This design was run with a modified .lib file in place of the original IHP SG13G2 PDK's. Gate delays, capacitances and power were changed (see the excerpt below), so these are not the results of the original IHP SG13G2. The PDK's .lef, .gds and wire RC files are unchanged.

<file path="config.mk">
export PLATFORM = ihp-sg13g2
export DESIGN_NAME = exc_ctrl
export DESIGN_NICKNAME = d
export VERILOG_FILES = /design/src/rtl/exc_ctrl.sv
export SDC_FILE = /design/constraint.sdc
export NUM_CORES = 1
export LEC_CHECK = 0
export ABC_AREA = 1
export BUFFER_PORTS_ARGS = -buffer_cell sg13g2_buf_2
export CAP_MARGIN = 40
export CORE_MARGIN = 35
export CORE_UTILIZATION = 40
export CTS_CLUSTER_SIZE = 7
export DETAILED_ROUTE_END_ITERATION = 6
export GPL_ROUTABILITY_DRIVEN = 0
export LIB_FILES = /design/modified/sg13g2_stdcell_typ_1p20V_25C.lib
export PLACE_DENSITY = 0.8
export SLEW_MARGIN = 20
export SYNTH_ARGS = -nofsm -noshare
export SYNTH_HDL_FRONTEND = slang
export SYNTH_SLANG_ARGS = --single-unit
</file>
<file path="constraint.sdc">
create_clock -name clk -period 1 [get_ports clk]
set_input_delay 0.05 -clock clk [delete_from_list [all_inputs] [get_ports clk]]
set_output_delay 0.05 -clock clk [all_outputs]
set_load 0.03 [all_outputs]
</file>
<file path="src/rtl/exc_ctrl.sv">
// exc_ctrl: exception sequencing controller for the LEGv8 core.
// Picks one event (NotAnInstr over IRQs, lowest IRQ index first), drains the
// pipeline for FLUSH_CYCLES, redirects fetch to the vector and records
// ELR/ESR. IRQs stay masked while the handler runs. ERet returns to ELR.
//
// Ports
//   clk, reset          clock (rising edge), synchronous active-high reset
//   irq_req [N_IRQ]     level-sensitive interrupt requests
//   irq_en              global IRQ enable
//   nai                 NotAnInstr from the main decoder
//   eret                ERet from the main decoder
//   pc [64]             PC of the instruction being decoded
//   flush               squash all in-flight instructions
//   exc                 PC mux select for vec_pc (1-cycle pulse)
//   ret                 PC mux select for elr (1-cycle pulse)
//   vec_pc [64]         exception vector (constant VEC_ADDR)
//   elr [64]            exception link register
//   esr [4]             0001 IRQ, 0010 NAI, 0100 nested NAI
//   irq_src [3]         index of the IRQ being serviced
//   irq_ack [N_IRQ]     one-hot acknowledge, 1-cycle pulse on vector entry
//   in_handler          high from drain start until the return completes
module exc_ctrl #(
  parameter int unsigned N_IRQ        = 4,
  parameter int unsigned FLUSH_CYCLES = 3,
  parameter logic [63:0] VEC_ADDR     = 64'hD8
) (
  input  logic             clk,
  input  logic             reset,
  input  logic [N_IRQ-1:0] irq_req,
  input  logic             irq_en,
  input  logic             nai,
  input  logic             eret,
  input  logic [63:0]      pc,
  output logic             flush,
  output logic             exc,
  output logic             ret,
  output logic [63:0]      vec_pc,
  output logic [63:0]      elr,
  output logic [3:0]       esr,
  output logic [2:0]       irq_src,
  output logic [N_IRQ-1:0] irq_ack,
  output logic             in_handler
);

  localparam int unsigned CNT_W = (FLUSH_CYCLES > 1) ? $clog2(FLUSH_CYCLES) : 1;
  localparam int unsigned ESR_W = 4;

  localparam logic [ESR_W-1:0] ESR_IRQ    = 4'b0001;
  localparam logic [ESR_W-1:0] ESR_NAI    = 4'b0010;
  localparam logic [ESR_W-1:0] ESR_NESTED = 4'b0100;

  localparam logic [CNT_W-1:0] CNT_LAST = CNT_W'(FLUSH_CYCLES - 1);
  localparam logic [N_IRQ-1:0] ACK_ONE  = N_IRQ'(1);

  typedef enum logic [2:0] {
    S_IDLE,
    S_FLUSH,
    S_ENTER,
    S_HANDLER,
    S_RETURN
  } state_e;

  state_e             state_q;
  logic [CNT_W-1:0]   cnt_q;
  logic               flush_q;
  logic               exc_q;
  logic               ret_q;
  logic [63:0]        elr_q;
  logic [ESR_W-1:0]   esr_q;
  logic [2:0]         irq_src_q;
  logic [N_IRQ-1:0]   irq_ack_q;
  logic               in_handler_q;

  logic               irq_any;
  logic [2:0]         irq_low;

  // Lowest-index pending request wins; scan from the top so index 0 lands last.
  always_comb begin
    irq_low = 3'd0;
    for (int i = int'(N_IRQ) - 1; i >= 0; i--) begin
      if (irq_req[i]) irq_low = 3'(i);
    end
  end

  assign irq_any = irq_en & (|irq_req);

  // Sequencer: state, drain counter, captured ELR/ESR and registered pulses.
  always_ff @(posedge clk) begin
    if (reset) begin
      state_q      <= S_IDLE;
      cnt_q        <= '0;
      flush_q      <= 1'b0;
      exc_q        <= 1'b0;
      ret_q        <= 1'b0;
      elr_q        <= 64'd0;
      esr_q        <= '0;
      irq_src_q    <= 3'd0;
      irq_ack_q    <= '0;
      in_handler_q <= 1'b0;
    end else begin
      exc_q     <= 1'b0;
      ret_q     <= 1'b0;
      irq_ack_q <= '0;
      case (state_q)
        S_IDLE: begin
          if (nai || irq_any) begin
            state_q      <= S_FLUSH;
            cnt_q        <= '0;
            flush_q      <= 1'b1;
            in_handler_q <= 1'b1;
            elr_q        <= pc;
            if (nai) begin
              esr_q <= ESR_NAI;
            end else begin
              esr_q     <= ESR_IRQ;
              irq_src_q <= irq_low;
            end
          end
        end
        S_FLUSH: begin
          // Selection is already latched; inputs are not looked at while draining.
          if (cnt_q == CNT_LAST) begin
            state_q <= S_ENTER;
            exc_q   <= 1'b1;
            if (esr_q == ESR_IRQ) irq_ack_q <= ACK_ONE << irq_src_q;
          end else begin
            cnt_q <= cnt_q + CNT_W'(1);
          end
        end
        S_ENTER: begin
          state_q <= S_HANDLER;
          flush_q <= 1'b0;
        end
        S_HANDLER: begin
          // ERet has priority over a fault in the same cycle.
          if (eret) begin
            state_q <= S_RETURN;
            ret_q   <= 1'b1;
            flush_q <= 1'b1;
          end else if (nai) begin
            state_q <= S_FLUSH;
            cnt_q   <= '0;
            flush_q <= 1'b1;
            esr_q   <= ESR_NESTED;
          end
        end
        S_RETURN: begin
          state_q      <= S_IDLE;
          flush_q      <= 1'b0;
          in_handler_q <= 1'b0;
        end
        default: begin
          state_q      <= S_IDLE;
          flush_q      <= 1'b0;
          in_handler_q <= 1'b0;
        end
      endcase
    end
  end

  assign flush      = flush_q;
  assign exc        = exc_q;
  assign ret        = ret_q;
  assign vec_pc     = VEC_ADDR;
  assign elr        = elr_q;
  assign esr        = esr_q;
  assign irq_src    = irq_src_q;
  assign irq_ack    = irq_ack_q;
  assign in_handler = in_handler_q;

endmodule
</file>
<file path="ihp-sg13g2_excerpts/config.mk">
# Some lines of ihp-sg13g2/config.mk
# The design's config.mk overrides what is set with ?=.
export DONT_USE_CELLS += \
sg13g2_lgcp_1 \
sg13g2_sighold \
sg13g2_slgcp_1 \
sg13g2_dfrbp_2
export IO_PLACER_V ?= Metal2
export IO_PLACER_H ?= Metal3
export CORE_MARGIN ?= 17.5
export PLACE_DENSITY ?= 0.65
export MIN_ROUTING_LAYER    ?= Metal2
export MAX_ROUTING_LAYER    ?= Metal5
</file>
<file path="ihp-sg13g2_excerpts/tech.lef">
# Some lines of ihp-sg13g2/lef/sg13g2_tech.lef
LAYER Metal1
  TYPE ROUTING ;
  DIRECTION HORIZONTAL ;
  PITCH 0.42 ;
  WIDTH 0.16 ;
END Metal1
LAYER Metal2
  TYPE ROUTING ;
  DIRECTION VERTICAL ;
  PITCH 0.48 ;
  WIDTH 0.20 ;
END Metal2
LAYER Metal3
  TYPE ROUTING ;
  DIRECTION HORIZONTAL ;
  PITCH 0.42 ;
  WIDTH 0.20 ;
END Metal3
LAYER Metal4
  TYPE ROUTING ;
  DIRECTION VERTICAL ;
  PITCH 0.48 ;
  WIDTH 0.20 ;
END Metal4
LAYER Metal5
  TYPE ROUTING ;
  DIRECTION HORIZONTAL ;
  PITCH 0.42 ;
  WIDTH 0.20 ;
END Metal5
# Some lines of ihp-sg13g2/lef/sg13g2_stdcell.lef
SITE CoreSite
  CLASS CORE ;
  SIZE 0.48 BY 3.78 ;
END CoreSite
</file>
<file path="ihp-sg13g2_excerpts/setRC.tcl">
# Some lines of ihp-sg13g2/setRC.tcl
# Resistance in kohm and capacitance in pF, per um of wire. Final timing uses extracted values instead.
set_layer_rc -layer Metal2 -resistance 2.53519E-03 -capacitance 1.69121E-04
set_layer_rc -layer Metal3 -resistance 1.54329E-03 -capacitance 1.82832E-04
set_layer_rc -layer Metal4 -resistance 6.31424E-04 -capacitance 1.66454E-04
set_layer_rc -layer Metal5 -resistance 6.84051E-04 -capacitance 8.57431E-05
set_wire_rc -signal -resistance 2.07259E-03 -capacitance 1.73072E-04
set_wire_rc -clock -resistance 2.48603E-03 -capacitance 1.44812E-04
</file>
<file path="ihp-sg13g2_excerpts/modified/cells.lib">
/* modified .lib: these are not the original PDK's values */
/* An excerpt, not the whole library; the values are the modified ones that the flow read. Cells:
   for some kinds of gate, the type with the most total area after synthesis of the first run. It
   also covers part of the worst setup path after layout of the first run. Delay tables are given
   for some arcs of that path, cut to the rows and columns near its slews and loads. Of an arc's
   conditions, only those that set its delay on the path are kept. Further tables are examples, with
   their first few index points only. Everything else is left out. */
/* /design/modified/sg13g2_stdcell_typ_1p20V_25C.lib (modified) */
library (sg13g2_stdcell_typ_1p20V_25C) {
  delay_model : table_lookup;
  capacitive_load_unit (1,pf);
  leakage_power_unit : "1pW";
  time_unit : "1ns";
  voltage_unit : "1V";
  nom_voltage : 1.2;
  power_lut_template (POWER_7x7ds1) {
    variable_1 : input_transition_time;
    variable_2 : total_output_net_capacitance;
  }
  lu_table_template (TIMING_DELAY_7x7ds1) {
    variable_1 : input_net_transition;
    variable_2 : total_output_net_capacitance;
  }
  power_lut_template (passive_POWER_7x1ds1) {
    variable_1 : input_transition_time;
  }
  cell (sg13g2_a21oi_1) {
    area : 9.072;
    cell_leakage_power : 116.767;
    pin (Y) {
      direction : "output";
      function : "!((A1*A2)+B1)";
      max_capacitance : 0.3;
      timing () {
        related_pin : "B1";
        timing_sense : negative_unate;
        timing_type : combinational;
        when : "(A1 * !A2)";
        cell_fall (TIMING_DELAY_7x7ds1) {
          index_1 ("0.0186, 0.0966");
          index_2 ("0.001, 0.0234, 0.039");
          values ( \
            "0.0180315, 0.060226, 0.0883548", \
            "0.0356793, 0.0976236, 0.128208" \
          );
        }
      }
      internal_power () {
        related_pin : "B1";
        rise_power (POWER_7x7ds1) {
          index_1 ("0.0186, 0.0966, 0.174");
          index_2 ("0.001, 0.0234");
          values ( \
            "0.00257959, 0.00309428", \
            "0.00251122, 0.00280801", \
            "0.00268836, 0.00271996" \
          );
        }
      }
    }
    pin (A1) {
      direction : "input";
      capacitance : 0.00313448;
      rise_capacitance : 0.00310536;
      fall_capacitance : 0.0031636;
    }
    pin (A2) {
      direction : "input";
      capacitance : 0.00317147;
      rise_capacitance : 0.00321965;
      fall_capacitance : 0.00312329;
    }
    pin (B1) {
      direction : "input";
      capacitance : 0.00299342;
      rise_capacitance : 0.00306675;
      fall_capacitance : 0.0029201;
    }
  }
  cell (sg13g2_and2_1) {
    area : 9.072;
    cell_leakage_power : 154.123;
    pin (X) {
      direction : "output";
      function : "(A*B)";
      max_capacitance : 0.3;
      timing () {
        related_pin : "A";
        timing_sense : positive_unate;
        timing_type : combinational;
        cell_rise (TIMING_DELAY_7x7ds1) {
          index_1 ("0.0186, 0.0966");
          index_2 ("0.001, 0.0234");
          values ( \
            "0.0590048, 0.120223", \
            "0.0876536, 0.149738" \
          );
        }
      }
    }
    pin (A) {
      direction : "input";
      capacitance : 0.00343246;
      rise_capacitance : 0.0034349;
      fall_capacitance : 0.00343;
    }
    pin (B) {
      direction : "input";
      capacitance : 0.00342376;
      rise_capacitance : 0.00349583;
      fall_capacitance : 0.0033517;
    }
  }
  cell (sg13g2_buf_1) {
    area : 7.2576;
    cell_leakage_power : 134.587;
    pin (X) {
      direction : "output";
      function : "A";
      max_capacitance : 0.3;
    }
    pin (A) {
      direction : "input";
      capacitance : 0.00215022;
      rise_capacitance : 0.00217809;
      fall_capacitance : 0.00212235;
    }
  }
  cell (sg13g2_buf_16) {
    area : 45.36;
    pin (X) {
      direction : "output";
      function : "A";
      max_capacitance : 4.8;
      timing () {
        related_pin : "A";
        timing_sense : positive_unate;
        timing_type : combinational;
        cell_fall (TIMING_DELAY_7x7ds1) {
          index_1 ("0.0186, 0.0966");
          index_2 ("0.001, 0.3744, 0.624");
          values ( \
            "0.0574418, 0.1179, 0.150434", \
            "0.0911429, 0.152778, 0.185232" \
          );
        }
      }
    }
    pin (A) {
      direction : "input";
      capacitance : 0.0161974;
      rise_capacitance : 0.016469;
      fall_capacitance : 0.0159258;
    }
  }
  cell (sg13g2_dfrbpq_1) {
    area : 48.9888;
    cell_leakage_power : 673.881;
    pin (Q) {
      direction : "output";
      function : "IQ";
      max_capacitance : 0.3;
    }
    pin (CLK) {
      direction : "input";
      capacitance : 0.00252041;
      rise_capacitance : 0.00270211;
      fall_capacitance : 0.00230842;
      internal_power () {
        rise_power (passive_POWER_7x1ds1) {
          index_1 ("0.0186, 0.0966, 0.174");
          values ( \
            "0.00905838, 0.00874161, 0.00876326" \
          );
        }
      }
    }
    pin (D) {
      direction : "input";
      capacitance : 0.00129185;
      rise_capacitance : 0.00128267;
      fall_capacitance : 0.00130105;
    }
    pin (RESET_B) {
      direction : "input";
      capacitance : 0.00462886;
      rise_capacitance : 0.0046379;
      fall_capacitance : 0.00462133;
    }
    ff (IQ,IQN) {
      clear : "RESET_B'";
      clocked_on : "CLK";
      next_state : "D";
    }
  }
  cell (sg13g2_dfrbpq_2) {
    area : 50.8032;
    pin (Q) {
      direction : "output";
      function : "IQ";
      max_capacitance : 0.6;
      timing () {
        related_pin : "CLK";
        timing_sense : non_unate;
        timing_type : rising_edge;
        cell_fall (TIMING_DELAY_7x7ds1) {
          index_1 ("0.0186, 0.0966, 0.174");
          index_2 ("0.001, 0.0468");
          values ( \
            "0.130101, 0.178752", \
            "0.159411, 0.208006", \
            "0.179157, 0.227748" \
          );
        }
      }
    }
    pin (CLK) {
      direction : "input";
      capacitance : 0.00252894;
      rise_capacitance : 0.00271095;
      fall_capacitance : 0.0023166;
    }
    pin (D) {
      direction : "input";
      capacitance : 0.00129518;
      rise_capacitance : 0.00128613;
      fall_capacitance : 0.00130425;
    }
    pin (RESET_B) {
      direction : "input";
      capacitance : 0.00466896;
      rise_capacitance : 0.00467838;
      fall_capacitance : 0.0046611;
    }
    ff (IQ,IQN) {
      clear : "RESET_B'";
      clocked_on : "CLK";
      next_state : "D";
    }
  }
  cell (sg13g2_inv_1) {
    area : 5.4432;
    cell_leakage_power : 68.6735;
    pin (Y) {
      direction : "output";
      function : "!(A)";
      max_capacitance : 0.3;
    }
    pin (A) {
      direction : "input";
      capacitance : 0.00381371;
      rise_capacitance : 0.00388254;
      fall_capacitance : 0.00374489;
    }
  }
  cell (sg13g2_inv_8) {
    area : 18.144;
    pin (Y) {
      direction : "output";
      function : "!(A)";
      max_capacitance : 2.4;
      timing () {
        related_pin : "A";
        timing_sense : negative_unate;
        timing_type : combinational;
        cell_rise (TIMING_DELAY_7x7ds1) {
          index_1 ("0.0186, 0.0966");
          index_2 ("0.001, 0.1872, 0.312");
          values ( \
            "0.0184548, 0.0956295, 0.14473", \
            "0.033956, 0.143527, 0.194614" \
          );
        }
      }
    }
    pin (A) {
      direction : "input";
      capacitance : 0.0298594;
      rise_capacitance : 0.0303933;
      fall_capacitance : 0.0293256;
    }
  }
  cell (sg13g2_nand3_1) {
    area : 9.072;
    cell_leakage_power : 122.931;
    pin (Y) {
      direction : "output";
      function : "!(A*B*C)";
      max_capacitance : 0.3;
    }
    pin (A) {
      direction : "input";
      capacitance : 0.00285097;
      rise_capacitance : 0.00288658;
      fall_capacitance : 0.00281536;
    }
    pin (B) {
      direction : "input";
      capacitance : 0.0029794;
      rise_capacitance : 0.00308376;
      fall_capacitance : 0.00287503;
    }
    pin (C) {
      direction : "input";
      capacitance : 0.00294938;
      rise_capacitance : 0.00306925;
      fall_capacitance : 0.00282951;
    }
  }
  cell (sg13g2_nand3b_1) {
    area : 12.7008;
    pin (Y) {
      direction : "output";
      function : "!(!A_N*B*C)";
      max_capacitance : 0.3;
      timing () {
        related_pin : "C";
        timing_sense : negative_unate;
        timing_type : combinational;
        cell_fall (TIMING_DELAY_7x7ds1) {
          index_1 ("0.0186, 0.0966, 0.174");
          index_2 ("0.001, 0.0234");
          values ( \
            "0.0716793, 0.23361", \
            "0.101414, 0.270072", \
            "0.121297, 0.301103" \
          );
        }
      }
    }
    pin (A_N) {
      direction : "input";
      capacitance : 0.00220033;
      rise_capacitance : 0.00222999;
      fall_capacitance : 0.00217066;
    }
    pin (B) {
      direction : "input";
      capacitance : 0.00294336;
      rise_capacitance : 0.003048;
      fall_capacitance : 0.00283871;
    }
    pin (C) {
      direction : "input";
      capacitance : 0.00295994;
      rise_capacitance : 0.00308004;
      fall_capacitance : 0.00283984;
    }
  }
  cell (sg13g2_nor2_1) {
    area : 7.2576;
    cell_leakage_power : 72.9727;
    pin (Y) {
      direction : "output";
      function : "!(A+B)";
      max_capacitance : 0.3;
      timing () {
        related_pin : "A";
        timing_sense : negative_unate;
        timing_type : combinational;
        cell_rise (TIMING_DELAY_7x7ds1) {
          index_1 ("0.0186, 0.0966");
          index_2 ("0.001, 0.0234");
          values ( \
            "0.0549517, 0.226521", \
            "0.0859499, 0.267292" \
          );
        }
      }
    }
    pin (A) {
      direction : "input";
      capacitance : 0.00383126;
      rise_capacitance : 0.00379535;
      fall_capacitance : 0.00386717;
    }
    pin (B) {
      direction : "input";
      capacitance : 0.00367802;
      rise_capacitance : 0.00377089;
      fall_capacitance : 0.00358513;
    }
  }
  cell (sg13g2_o21ai_1) {
    area : 9.072;
    cell_leakage_power : 126.64;
    pin (Y) {
      direction : "output";
      function : "!((A1+A2)*B1)";
      max_capacitance : 0.3;
      timing () {
        related_pin : "A1";
        timing_sense : negative_unate;
        timing_type : combinational;
        cell_rise (TIMING_DELAY_7x7ds1) {
          index_1 ("0.0186, 0.0966");
          index_2 ("0.001, 0.0234");
          values ( \
            "0.0528048, 0.176665", \
            "0.0753252, 0.202265" \
          );
        }
      }
      internal_power () {
        related_pin : "B1";
        rise_power (POWER_7x7ds1) {
          index_1 ("0.0186, 0.0966, 0.174");
          index_2 ("0.001, 0.0234");
          values ( \
            "0.00212315, 0.002767", \
            "0.00193088, 0.00247109", \
            "0.00211677, 0.00228974" \
          );
        }
      }
    }
    pin (A1) {
      direction : "input";
      capacitance : 0.00428187;
      rise_capacitance : 0.00439951;
      fall_capacitance : 0.00416423;
    }
    pin (A2) {
      direction : "input";
      capacitance : 0.00424256;
      rise_capacitance : 0.00447998;
      fall_capacitance : 0.00400515;
    }
    pin (B1) {
      direction : "input";
      capacitance : 0.00407623;
      rise_capacitance : 0.00419052;
      fall_capacitance : 0.00396194;
    }
  }
  cell (sg13g2_tiehi) {
    area : 7.2576;
    cell_leakage_power : 71.4213;
    pin (L_HI) {
      direction : "output";
      function : "1";
    }
  }
}
</file>
(results with the modified .lib)
; ---- Cells and area after synthesis of the first run, for the excerpt's cell types
[synth_cell_usage]
columns = cell, n, area_um2
row1 = dfrbpq_1, 82, 4017.1
row2 = a21oi_1, 87, 789.3
row3 = o21ai_1, 69, 626.0
row4 = buf_1, 74, 537.1
row5 = inv_1, 85, 462.7
row6 = nand3_1, 8, 72.6
row7 = nor2_1, 9, 65.3
row8 = and2_1, 3, 27.2
row9 = inv_8, 1, 18.1
row10 = nand3b_1, 1, 12.7
row11 = tiehi, 1, 7.3
row12 = types not in the excerpt (16), 38, 426.4
row13 = total, 458, 7061.6

; ---- Slew, load and delay along the final worst setup path of the first run
; Loads are pin plus wire capacitance. Wire resistance can move a delay away from a plain table lookup.
[layout_path_start]
kind = register to register
launch_clk_at_ns = 0.2843
[layout_arcs]
columns = cell, arc, edges, wire_delay_in_ns, input_slew_ns, output_load_pF, cell_delay_ns
row1 = dfrbpq_2, CLK to Q, rise to fall, 0.0000, 0.0284, 0.0310, 0.1653
row2 = inv_8, A to Y, fall to rise, 0.0004, 0.0468, 0.0205, 0.0333
row3 = nand3b_1, C to Y, rise to fall, 0.0002, 0.0256, 0.0134, 0.1640
row4 = inv_2, A to Y, fall to rise, 0.0001, 0.1568, 0.0071, 0.0619
row5 = o21ai_1, B1 to Y, rise to fall, 0.0000, 0.0497, 0.0082, 0.0565
row6 = buf_4, A to X, fall to fall, 0.0001, 0.0524, 0.0190, 0.0829
row7 = buf_16, A to X, fall to fall, 0.0003, 0.0270, 0.0491, 0.0686
row8 = buf_8, A to X, fall to fall, 0.0006, 0.0227, 0.0470, 0.0737
row9 = buf_4, A to X, fall to fall, 0.0006, 0.0291, 0.0317, 0.0806
row10 = o21ai_1, A1 to Y, fall to rise, 0.0003, 0.0344, 0.0061, 0.0857
row11 = a21oi_1, B1 to Y, rise to fall, 0.0001, 0.0744, 0.0059, 0.0430
[layout_path_end]
t_arrival_ns = 1.2026
required_time_ns = 1.1963
slack_ns = -0.0063

(results with the modified .lib)
==> summary.txt, run 1 <==
Critical path
  – Critical path peak fanout: 7
  – Reg2Reg Depth: 10
  – Crit path arrival time: approximately 1200 ps
  – Crit path largest cell delay: 170 ps
  – Setup CP Type: reg2reg
  – Crit path capture type: flop
  – CP required: 1200 ps
  – Crit start category: flop
  – Critical Path, Cell by Cell: inv_8, nand3b_1, inv_2, o21ai_1, buf_4, buf_16, buf_8, buf_4, o21ai_1, a21oi_1
  – R2R Path Start: state_q[2]
  – CP max-delay cell: dfrbpq_2
  – R2r setup slk: -6 ps
  – Worst R2R End: elr[17]

Power and ir drop
  – P per Cell Area: roughly 760 nW/um^2
  – Max IR drop VDD: slightly below 9000 uV
  – Leakage power: around 560 nW
  – Total power: between 8 and 9 mW

Timing
  – Setup ws final: -6.34 ps
  – Hold Vio Cnt, Final: 0
  – Crit share post-route: 1.01
  – Worst-margin pin slew: between 200 and 300 ps
  – Clock Skews: 8.30 ps
  – Final min period: approximately 1000 ps
  – RSZ-0062 raised after global routing: yes
  – F_max: just under 1000 MHz
  – Max-fanout violation count: 1
  – Sum Neg Setup Slack: -6.34 ps
  – Relative slew slack: 0.900
  – Max-slew violation count: 0
  – Endpoints failing setup: 1

Floorplanning
  – Die width: around 200 microns
  – Die area: 41,200 sq um
  – IO Count: ~220
  – Tap cells: 0
  – Core area: 17,000 sq um
  – Starting Density: 0.415
  – Row count: 34
  – Die Ht: approximately 200 microns

Finish
  – Most common cell after layout, fill and taps aside: buf_2
  – Design area: roughly 11,000 sq um
  – Nets: between 800 and 900
  – Fraction of layout cells with a size suffix above 1: 0.276
  – Area delta synth->final: 59.5%
  – Antenna diodes: 0
  – Most frequent cells in the layout: buf_2, tiehi, inv_1, a21oi_1, dfrbpq_1
  – Final Util: 0.662

Synthesis
  – Mapped Avg Cell Area: 15.4 sq um
  – Post-Synthesis Cell Area: just over 7000 sq um
  – Post-synth cell types: 27
  – Synth Register Bits: 82
  – Post-Synthesis Cells: roughly 460
  – Syn. warnings: 1
  – Sequential-to-total area share from yosys stat: 0.569

Global routing
  – Largest net degree at the start of global routing: 17
  – GRT Total Usage: 0.0736
  – Via count of the first global-routing pass: 3,935
  – Initial antenna violation count: 0
  – Total grt overflow: 0
  – First-pass GRT wire length: between 30,000 and 40,000 microns

Drt
  – Routed Antenna Nets: 0
  – Detailed Routing Iterations Pass 1: 4
  – Metal2 layer wirelength in the final routing: approximately 13,000 microns
  – Vias per std cell: between 4 and 5
  – DR WL Metal3: about 11,000 microns
  – # DRC: 0
  – Total Wirelength: roughly 24,000 microns
  – Wire per inst: slightly below 30 microns
  – DR vias: slightly below 4,000
  – 1st-iter DRT viols: between 200 and 250
  – Metal4 WL: ~670 microns

Min path
  – Hold path start: irq_req[1]
  – Hold crit path type: in2reg
  – Hold EP: irq_src[0]
  – WHS Path Cells: 5

Placement
  – Port-buffer cells: ~150
  – Pre-CTS setup slack: -18.0 ps
  – Placed Area: 9370 sq um
  – Final HPWL DP: 18,100 microns

CTS
  – Htree depth: 4
  – CTS tree: built
  – Clk root buf: buf_4
  – Clock Path Buffers: 2
  – Clock latency on the worst-skew pair: 290 ps
  – TritonCTS sink count: a little over 80
  – Cts bufs inserted: 17
  – CTS clk-pin slew, worst paths: 30 ps

Run status
  – Status: finished, violations left
  – Violated checks: fanout limit, setup timing

Flow run
  – Max-Cap Viols: 0
## flip-flops by register name (all words and copies together), names as in the netlist
register    cells
exc             1
irq_ack         4
in_handler      1
esr             3
cnt_q           2
elr            64
ret             1
flush           1
irq_src         2
state_q         3
## power breakdown
group          internal (mW)  switching [mW]  total, mW
Combinational          0.873            1.41       2.28
Clock                   1.22           0.859       2.08
Sequential              4.09           0.160       4.25
## timing repair
| item | in CTS | in global routing |
|---|---|---|
| resized for setup | 1 | 20 |
| hold buffers | 67 | 0 |
| setup endpoints to repair | 1 | 54 |
| setup buffers | 0 | 15 |
| pin swaps | 0 | 8 |
| hold endpoints to repair | 67 | 0 |
## worst max-delay path by stage
stage	startpoint	to	slack, ps	cells after the start
2_1_floorplan	state_q[2]	cnt_q[0]	50	6
3_3_place_gp	irq_req[0]	elr[62]	10	10
3_5_place_dp	irq_req[0]	elr[6]	-20	10
4_1_cts	state_q[1]	elr[6]	3	9
5_1_grt	state_q[2]	elr[40]	-50	10
6_report	state_q[2]	elr[17]	-6	10
## cells in the mapped netlist
master,instances,area share
buf_1,74,0.076
nand3b_1,1,0.0018
nand2_1,7,0.0072
nand2b_1,1,0.0013
buf_8,4,0.013
o21ai_1,69,0.089
tielo,1,0.0010
nand2b_2,1,0.0021
nor2b_1,2,0.0026
and2_1,3,0.0039
nor2_1,9,0.0092
inv_2,1,0.0010
buf_4,2,0.0041
and2_2,1,0.0015
nand2_2,3,0.0046
nor3_2,1,0.0023
nor3_1,3,0.0039
inv_8,1,0.0026
a21oi_1,87,0.11
nand3_1,8,0.010
nor2_2,1,0.0015
dfrbpq_1,82,0.57
inv_4,1,0.0015
tiehi,1,0.0010
buf_2,8,0.010
inv_1,85,0.066
a21oi_2,1,0.0021
## area by class of cell
cell class / count / area (sq um)
tie: 148 / 1070
fill: 801 / 5760
multi-input combinational: 198 / 1810
sequential: 82 / 4020
inverter: 88 / 499
clock buffer: 31 / 519
timing repair buffer: 278 / 3340
## logic make-up after synthesis
| family | count (synthesis) | share of synthesized area |
|---|---|---|
| buffers and inverters | 176 | 0.174 |
| AO/OA/AOI/OAI | 157 | 0.202 |
| other | 2 | 0.00206 |
| flip-flops | 82 | 0.569 |
| AND/OR/NAND/NOR | 41 | 0.0522 |
## critical path, delay by kind of cell, from the launching register on
kind                   cells  cell delay (ps)
flip-flops                 1              170
AND/OR/NAND/NOR            1              160
buffers and inverters      6              390
AO/OA/AOI/OAI              3              190
## routing by layer
| metal | part of all wire | GRT usage | up-vias |
|---|---|---|---|
| Metal5 | 0 | 0 | - |
| Metal4 | 0.028 | 0.000834 | 0 |
| Metal3 | 0.45 | 0.122 | 101 |
| Metal2 | 0.52 | 0.177 | 1801 |
| Metal1 | - | - | 2035 |
## through the flow
stage	hold slack, ps	cells
after floorplan	112	604
after global placement	213	713
after detailed placement	217	713
after CTS	17.4	811
after global routing	40.4	825
final	28.7	825
(Power assumes the default switching activity.)
==> run 2, diff against run 1 <==
--- a/config.mk
+++ b/config.mk
@@ -8,7 +8,6 @@
 export ABC_AREA = 1
 export BUFFER_PORTS_ARGS = -buffer_cell sg13g2_buf_2
 export CAP_MARGIN = 40
-export CORE_MARGIN = 35
 export CORE_UTILIZATION = 40
 export CTS_CLUSTER_SIZE = 7
 export DETAILED_ROUTE_END_ITERATION = 6
(results with the modified .lib)
==> summary.txt, run 2 (synthesis gave the netlist of run 1 again) <==
Power and ir drop
  – Sw power: 2.40 mW (-1.2%)
  – P per Cell Area: 756 nW/um^2 (-1.1%)
  – Leakage power: 563 nW (+0.19%)
  – Clk network pwr share: 0.242 (about the same)
  – Comb pwr share: 0.265 (about the same)
  – Seq pwr share: 0.493 (about the same)
  – Max IR drop VDD: 13,100 uV (+51%)
  – Internal Power: 6.24 mW (+0.91%)
  – Sw Share: 0.277 (-0.00424)

Finish
  – Fraction of layout cells with a size suffix above 1: 0.286 (+0.00987)
  – Nets: 889 (+0.34%)
  – Fin cells: 828 (+0.36%)
  – Most common cell after layout, fill and taps aside: buf_2
  – Max reg flops: 64 (unchanged)
  – Most frequent cells in the layout: buf_2, a21oi_1, tiehi
  – Final Util: 0.671 (+0.00927)
  – Antenna diodes: 0 (unchanged)
  – Area delta synth->final: 61.7%
  – Design area: 11,400 sq um (+1.4%)

Drt
  – # DRC: 0 (unchanged)
  – Routed Antenna Nets: 0 (unchanged)
  – Detailed Routing Iterations Pass 1: 4 (unchanged)
  – Vias per std cell: 4.72 (-1.0%)
  – DR vias: 3,911 (-0.66%)
  – 1st-iter DRT viols: 213 (+0.47%)
  – Total Wirelength: 19,500 microns (-19%)
  – Wire per inst: 23.6 microns (-19%)

Global routing
  – GRT Total Usage: 0.0929 (+0.0193)
  – Initial antenna violation count: 0 (unchanged)
  – Largest net degree at the start of global routing: 17 (unchanged)
  – Via count of the first global-routing pass: 3,998 (+1.6%)
  – First-pass GRT wire length: 29,400 microns (-10%)
  – Total grt overflow: 0 (unchanged)

Floorplanning
  – Tap cells: 0 (unchanged)
  – Starting Density: 0.415 (unchanged)
  – Die area: 28,200 sq um (-32%)
  – Die Ht: 168 microns (-17%)
  – IO Count: 216 (unchanged)
  – Row count: 34 (unchanged)
  – Die width: 168 microns (-17%)
  – Core area: 17,000 sq um (unchanged)

CTS
  – Htree depth: 4 (unchanged)
  – Clk root buf: buf_4
  – Cts bufs inserted: 17 (unchanged)
  – Clock latency on the worst-skew pair: 290 ps (about the same)
  – TritonCTS sink count: 82 (unchanged)
  – CTS clk-pin slew, worst paths: 30 ps (about the same)
  – Clock Path Buffers: 2 (unchanged)
  – CTS tree: built

Timing
  – Max-slew violation count: 0 (unchanged)
  – Worst-margin pin slew: 221 ps (-30.4 ps)
  – Hold Vio Cnt, Final: 0 (unchanged)
  – Sum Neg Setup Slack: -8.38 ps (-2.04 ps)
  – Max-fanout violation count: 1 (unchanged)
  – Final min period: 1010 ps (+2.04 ps)
  – Relative slew slack: 0.912 (+0.0121)
  – Setup ws final: -8.38 ps (-2.04 ps)
  – F_max: 992 MHz (-0.20%)
  – RSZ-0062 raised after global routing: yes
  – Endpoints failing setup: 1 (unchanged)
  – Crit share post-route: 1.01 (+0.00204)
  – Clock Skews: 4.57 ps (-3.72 ps)

Critical path
  – Crit start category: flop
  – R2R Path Start: state_q[1]
  – Worst R2R End: elr[48]
  – Setup CP Type: reg2reg
  – R2r setup slk: -8 ps (about the same)
  – CP required: 1200 ps (about the same)
  – Crit path capture type: flop
  – Reg2Reg Depth: 9 (-1)
  – Critical path peak fanout: 8 (+1)
  – Crit path arrival time: 1210 ps (about the same)

Run status
  – Status: finished, violations left
  – Violated checks: fanout limit, setup timing

Flow run
  – Max-Cap Viols: 0 (unchanged)

Min path
  – Hold path start: irq_req[3]
  – WHS Path Cells: 5 (unchanged)
  – Hold EP: irq_src[0]
  – Hold crit path type: in2reg

Placement
  – Port-buffer cells: 149 (unchanged)
  – Pre-CTS setup slack: -196 ps (-178 ps)
  – Final HPWL DP: 13,900 microns (-23%)
  – Placed insts: 719 (+0.84%)
  – Placed Area: 9410 sq um (+0.37%)
[run 2: cell type report]
class                   count  area (sq um)
fillers                   772          5600
tie cells                 148          1070
flip-flops and latches     82          4020
repair buffers            281          3490
inverters                  88           499
clock buffers              31           519
multi-input cells         198          1810
[run 2: worst max path at each step]
| stage | from | end | slack, ps | depth (start not counted) |
|---|---|---|---|---|
| 6_report | state_q[1] | elr[48] | -8 | 9 |
| 5_1_grt | state_q[2] | elr[15] | -70 | 10 |
| 4_1_cts | state_q[2] | elr[15] | -30 | 10 |
| 3_5_place_dp | irq_req[0] | elr[15] | -200 | 11 |
| 3_3_place_gp | irq_req[0] | elr[46] | -6 | 10 |
| 2_1_floorplan | state_q[2] | cnt_q[0] | 50 | 6 |
[run 2: critical path: stages, from the launching register on]
cell and delay, ps:
dfrbpq_2 160, inv_4 30, nand3b_1 160, inv_2 60, o21ai_1 80, buf_8 100
buf_8 80, buf_2 100, o21ai_1 90, a21oi_1 40
[run 2: repair_timing]
item,in CTS,in global routing
setup buffers,8,5
resized for setup,19,27
pin swaps,5,15
hold buffers,67,0
hold endpoints to repair,72,0
endpoints found under the setup margin,32,71
[run 2: power by group through the flow]
stage,combinational (mW),clock [mW],sequential (mW)
4_1_cts,2.16,2.14,4.25
3_3_place_gp,1.81,0,4.26
5_1_grt,2.46,2.28,4.28
2_1_floorplan,0.850,0,4.63
3_5_place_dp,1.86,0,4.28
6_report,2.29,2.09,4.26
[run 2: layer usage]
metal | vias up | GRT usage | wire length, microns
Metal5 | - | 0 | 2
Metal4 | 2 | 0.00323 | 453
Metal3 | 91 | 0.135 | 8130
Metal2 | 1778 | 0.247 | 10900
Metal1 | 2040 | - | -
[run 2: metrics by stage]
step	hold WS, ps	power (mW)
floorplan	112	5.48
global placement	197	6.07
detailed placement	198	6.13
CTS	54.2	8.54
global route	72.3	9.02
finish	70.0	8.64
==> run 3, diff against run 2 <==
--- a/config.mk
+++ b/config.mk
@@ -6,14 +6,14 @@
 export NUM_CORES = 1
 export LEC_CHECK = 0
 export ABC_AREA = 1
-export BUFFER_PORTS_ARGS = -buffer_cell sg13g2_buf_2
 export CAP_MARGIN = 40
 export CORE_UTILIZATION = 40
 export CTS_CLUSTER_SIZE = 7
 export DETAILED_ROUTE_END_ITERATION = 6
+export DONT_BUFFER_PORTS = 1
 export GPL_ROUTABILITY_DRIVEN = 0
 export LIB_FILES = /design/modified/sg13g2_stdcell_typ_1p20V_25C.lib
-export PLACE_DENSITY = 0.8
+export PLACE_DENSITY = 0.65
 export SLEW_MARGIN = 20
 export SYNTH_ARGS = -nofsm -noshare
 export SYNTH_HDL_FRONTEND = slang
(results with the modified .lib)
==> summary.txt, run 3 (synthesis gave the netlist of run 1 again) <==
Drt
  – # DRC: 0 (unchanged)
  – Vias per std cell: 4.86 (+2.9%)
  – Detailed Routing Iterations Pass 1: 4 (unchanged)
  – Total Wirelength: 17,000 microns (-13%)
  – Routed Antenna Nets: 0 (unchanged)
  – Metal4 WL: 219 microns (-52%)
  – Metal2 layer wirelength in the final routing: 9260 microns (-15%)
  – Wire per inst: 24.9 microns (+5.5%)
  – DR vias: 3,320 (-15%)
  – 1st-iter DRT viols: 198 (-7.0%)
  – DR WL Metal3: 7500 microns (-7.8%)

Floorplanning
  – Core area: 17,000 sq um (unchanged)
  – Die width: 168 microns (unchanged)
  – Starting Density: 0.415 (unchanged)
  – Die Ht: 168 microns (unchanged)
  – Die area: 28,200 sq um (unchanged)
  – Row count: 34 (unchanged)
  – IO Count: 216 (unchanged)
  – Tap cells: 0 (unchanged)

Power and ir drop
  – Internal Power: 5.91 mW (-5.2%)
  – Sw power: 2.22 mW (-7.3%)
  – Leakage power: 632 nW (+12%)
  – Seq pwr share: 0.577 (+0.084)
  – Max IR drop VDD: 8710 uV (-34%)
  – Clk network pwr share: 0.253 (+0.011)
  – Sw Share: 0.273 (-0.00443)
  – Comb pwr share: 0.170 (-0.095)
  – P per Cell Area: 822 nW/um^2 (+8.7%)

Min path
  – Hold crit path type: in2reg

Global routing
  – Total grt overflow: 0 (unchanged)
  – First-pass GRT wire length: 25,300 microns (-14%)
  – Largest net degree at the start of global routing: 17 (unchanged)
  – Initial antenna violation count: 0 (unchanged)
  – Via count of the first global-routing pass: 3,358 (-16%)
  – GRT Total Usage: 0.0814 (-0.0114)

Finish
  – Fraction of layout cells with a size suffix above 1: 0.117 (-0.169)
  – Nets: 744 (-16%)
  – Max reg flops: 64 (unchanged)
  – Most frequent cells in the layout: a21oi_1, tiehi, inv_1
  – Antenna diodes: 0 (unchanged)
  – Area delta synth->final: 40.3%
  – Fin cells: 683 (-18%)
  – Most common cell after layout, fill and taps aside: a21oi_1

Critical path
  – CP top delay family: buffers and inverters
  – Crit path largest cell delay: 170 ps (about the same)
  – CP required: 1200 ps (about the same)
  – Crit start category: flop
  – CP max-delay cell: dfrbpq_2
  – Setup CP Type: reg2reg
  – Critical Path, Cell by Cell: inv_8, nand3b_1, inv_2, o21ai_1, buf_8, buf_8, buf_4, o21ai_1, a21oi_1
  – Worst Path Buf+Inv: 5 (unchanged)
  – Critical path peak fanout: 8 (unchanged)
  – Crit path capture type: flop
  – Crit path arrival time: 1180 ps (-30 ps)

Timing
  – Sum Neg Setup Slack: 0 ps (+8.38 ps)
  – RSZ-0062 raised after global routing: yes
  – Hold WS: 25.5 ps (-44.5 ps)
  – F_max: 1020 MHz (+2.7%)
  – Setup ws final: 18.5 ps (+26.9 ps)
  – Crit share post-route: 0.982 (-0.0269)
  – Worst-margin pin slew: 308 ps (+87.5 ps)
  – Endpoints failing setup: 0 (-1)
  – Max-slew violation count: 0 (unchanged)
  – Relative slew slack: 0.877 (-0.0349)
  – Clock Skews: 3.46 ps (-1.11 ps)
  – Max-fanout violation count: 1 (unchanged)
  – Final min period: 982 ps (-26.9 ps)
  – Hold Vio Cnt, Final: 0 (unchanged)

Flow run
  – Max-Cap Viols: 0 (unchanged)

Run status
  – Status: finished, violations left
  – Violated checks: fanout limit

Placement
  – Port-buffer cells: 0 (-100%)
  – Placed insts: 569 (-21%)
  – Pre-CTS setup slack: -42.2 ps (+154 ps)
  – Final HPWL DP: 12,600 microns (-9.5%)

CTS
  – Htree depth: 4 (unchanged)
  – Clock latency on the worst-skew pair: 290 ps (about the same)
  – CTS tree: built
  – CTS clk-pin slew, worst paths: 30 ps (about the same)
  – TritonCTS sink count: 82 (unchanged)
  – Clk root buf: buf_4
  – Cts bufs inserted: 17 (unchanged)
  – Clock Path Buffers: 2 (unchanged)
run 3: cell count changes in the layout (fill, tap and decap cells not counted), moves of 2 or more:
| cell | before | now |
|---|---|---|
| dlygate4sd3_1 | 67 | 69 |
| buf_1 | 26 | 36 |
| buf_4 | 7 | 10 |
| buf_2 | 171 | 21 |
| buf_8 | 36 | 29 |
| buf_16 | 5 | 2 |
run 3: layout make-up:
| cell class | instances | area, sq um |
|---|---|---|
| Clock buffer | 31 | 519 |
| Fill cell | 893 | 7120 |
| Inverter | 88 | 499 |
| Multi-Input combinational cell | 198 | 1810 |
| Sequential cell | 82 | 4020 |
| Tie cell | 148 | 1070 |
| Timing Repair Buffer | 136 | 1980 |
run 3: timing repair:
action | 4_1_cts | 5_1_grt
hold endpoints to repair | 81 | 0
setup buffers | 1 | 12
endpoints found under the setup margin | 18 | 55
gates resized for setup | 2 | 32
pin swaps | 0 | 17
hold buffers | 69 | 0
run 3: power by group through the flow:
stage	clock (mW)	sequential, mW	combinational, mW
floorplan	0	4.63	0.850
global placement	0	4.73	1.01
detailed placement	0	4.74	1.04
CTS	2.14	4.71	1.21
global route	2.29	4.74	1.53
finish	2.06	4.70	1.38
run 3: worst register-to-register path: cells and delay by family (launching register included):
kind / cells / stage delay, ps
AND/OR/NAND/NOR: 1 / 150
AO/OA/AOI/OAI: 3 / 230
flip-flops: 1 / 170
buffers and inverters: 5 / 340
run 3: per-stage QoR:
stage          instance area (sq um)  utilization  power [mW]
2_1_floorplan                   8120            -        5.48
3_3_place_gp                    7950        0.467        5.73
3_5_place_dp                    7950        0.467        5.78
4_1_cts                         9610        0.565        8.05
5_1_grt                         9900        0.582        8.56
6_report                        9900        0.582        8.14
run 3: per-layer routing:
layer	vias to the layer above	share of wire	track usage
Metal1	1760	-	-
Metal2	1510	0.55	0.208
Metal3	50	0.44	0.127
Metal4	0	0.013	0
Metal5	-	0	0
run 3: path summary, 6_finish.rpt:
| path | startpoint | to | slack [ps] | cells past startpoint |
|---|---|---|---|---|
| min reg2reg | elr[44] | elr[44] | 320 | 2 |
| max | state_q[2] | elr[36] | 20 | 9 |
| max reg2reg | state_q[2] | elr[36] | 20 | 9 |
| min | irq_req[3] | irq_src[1] | 30 | 4 |
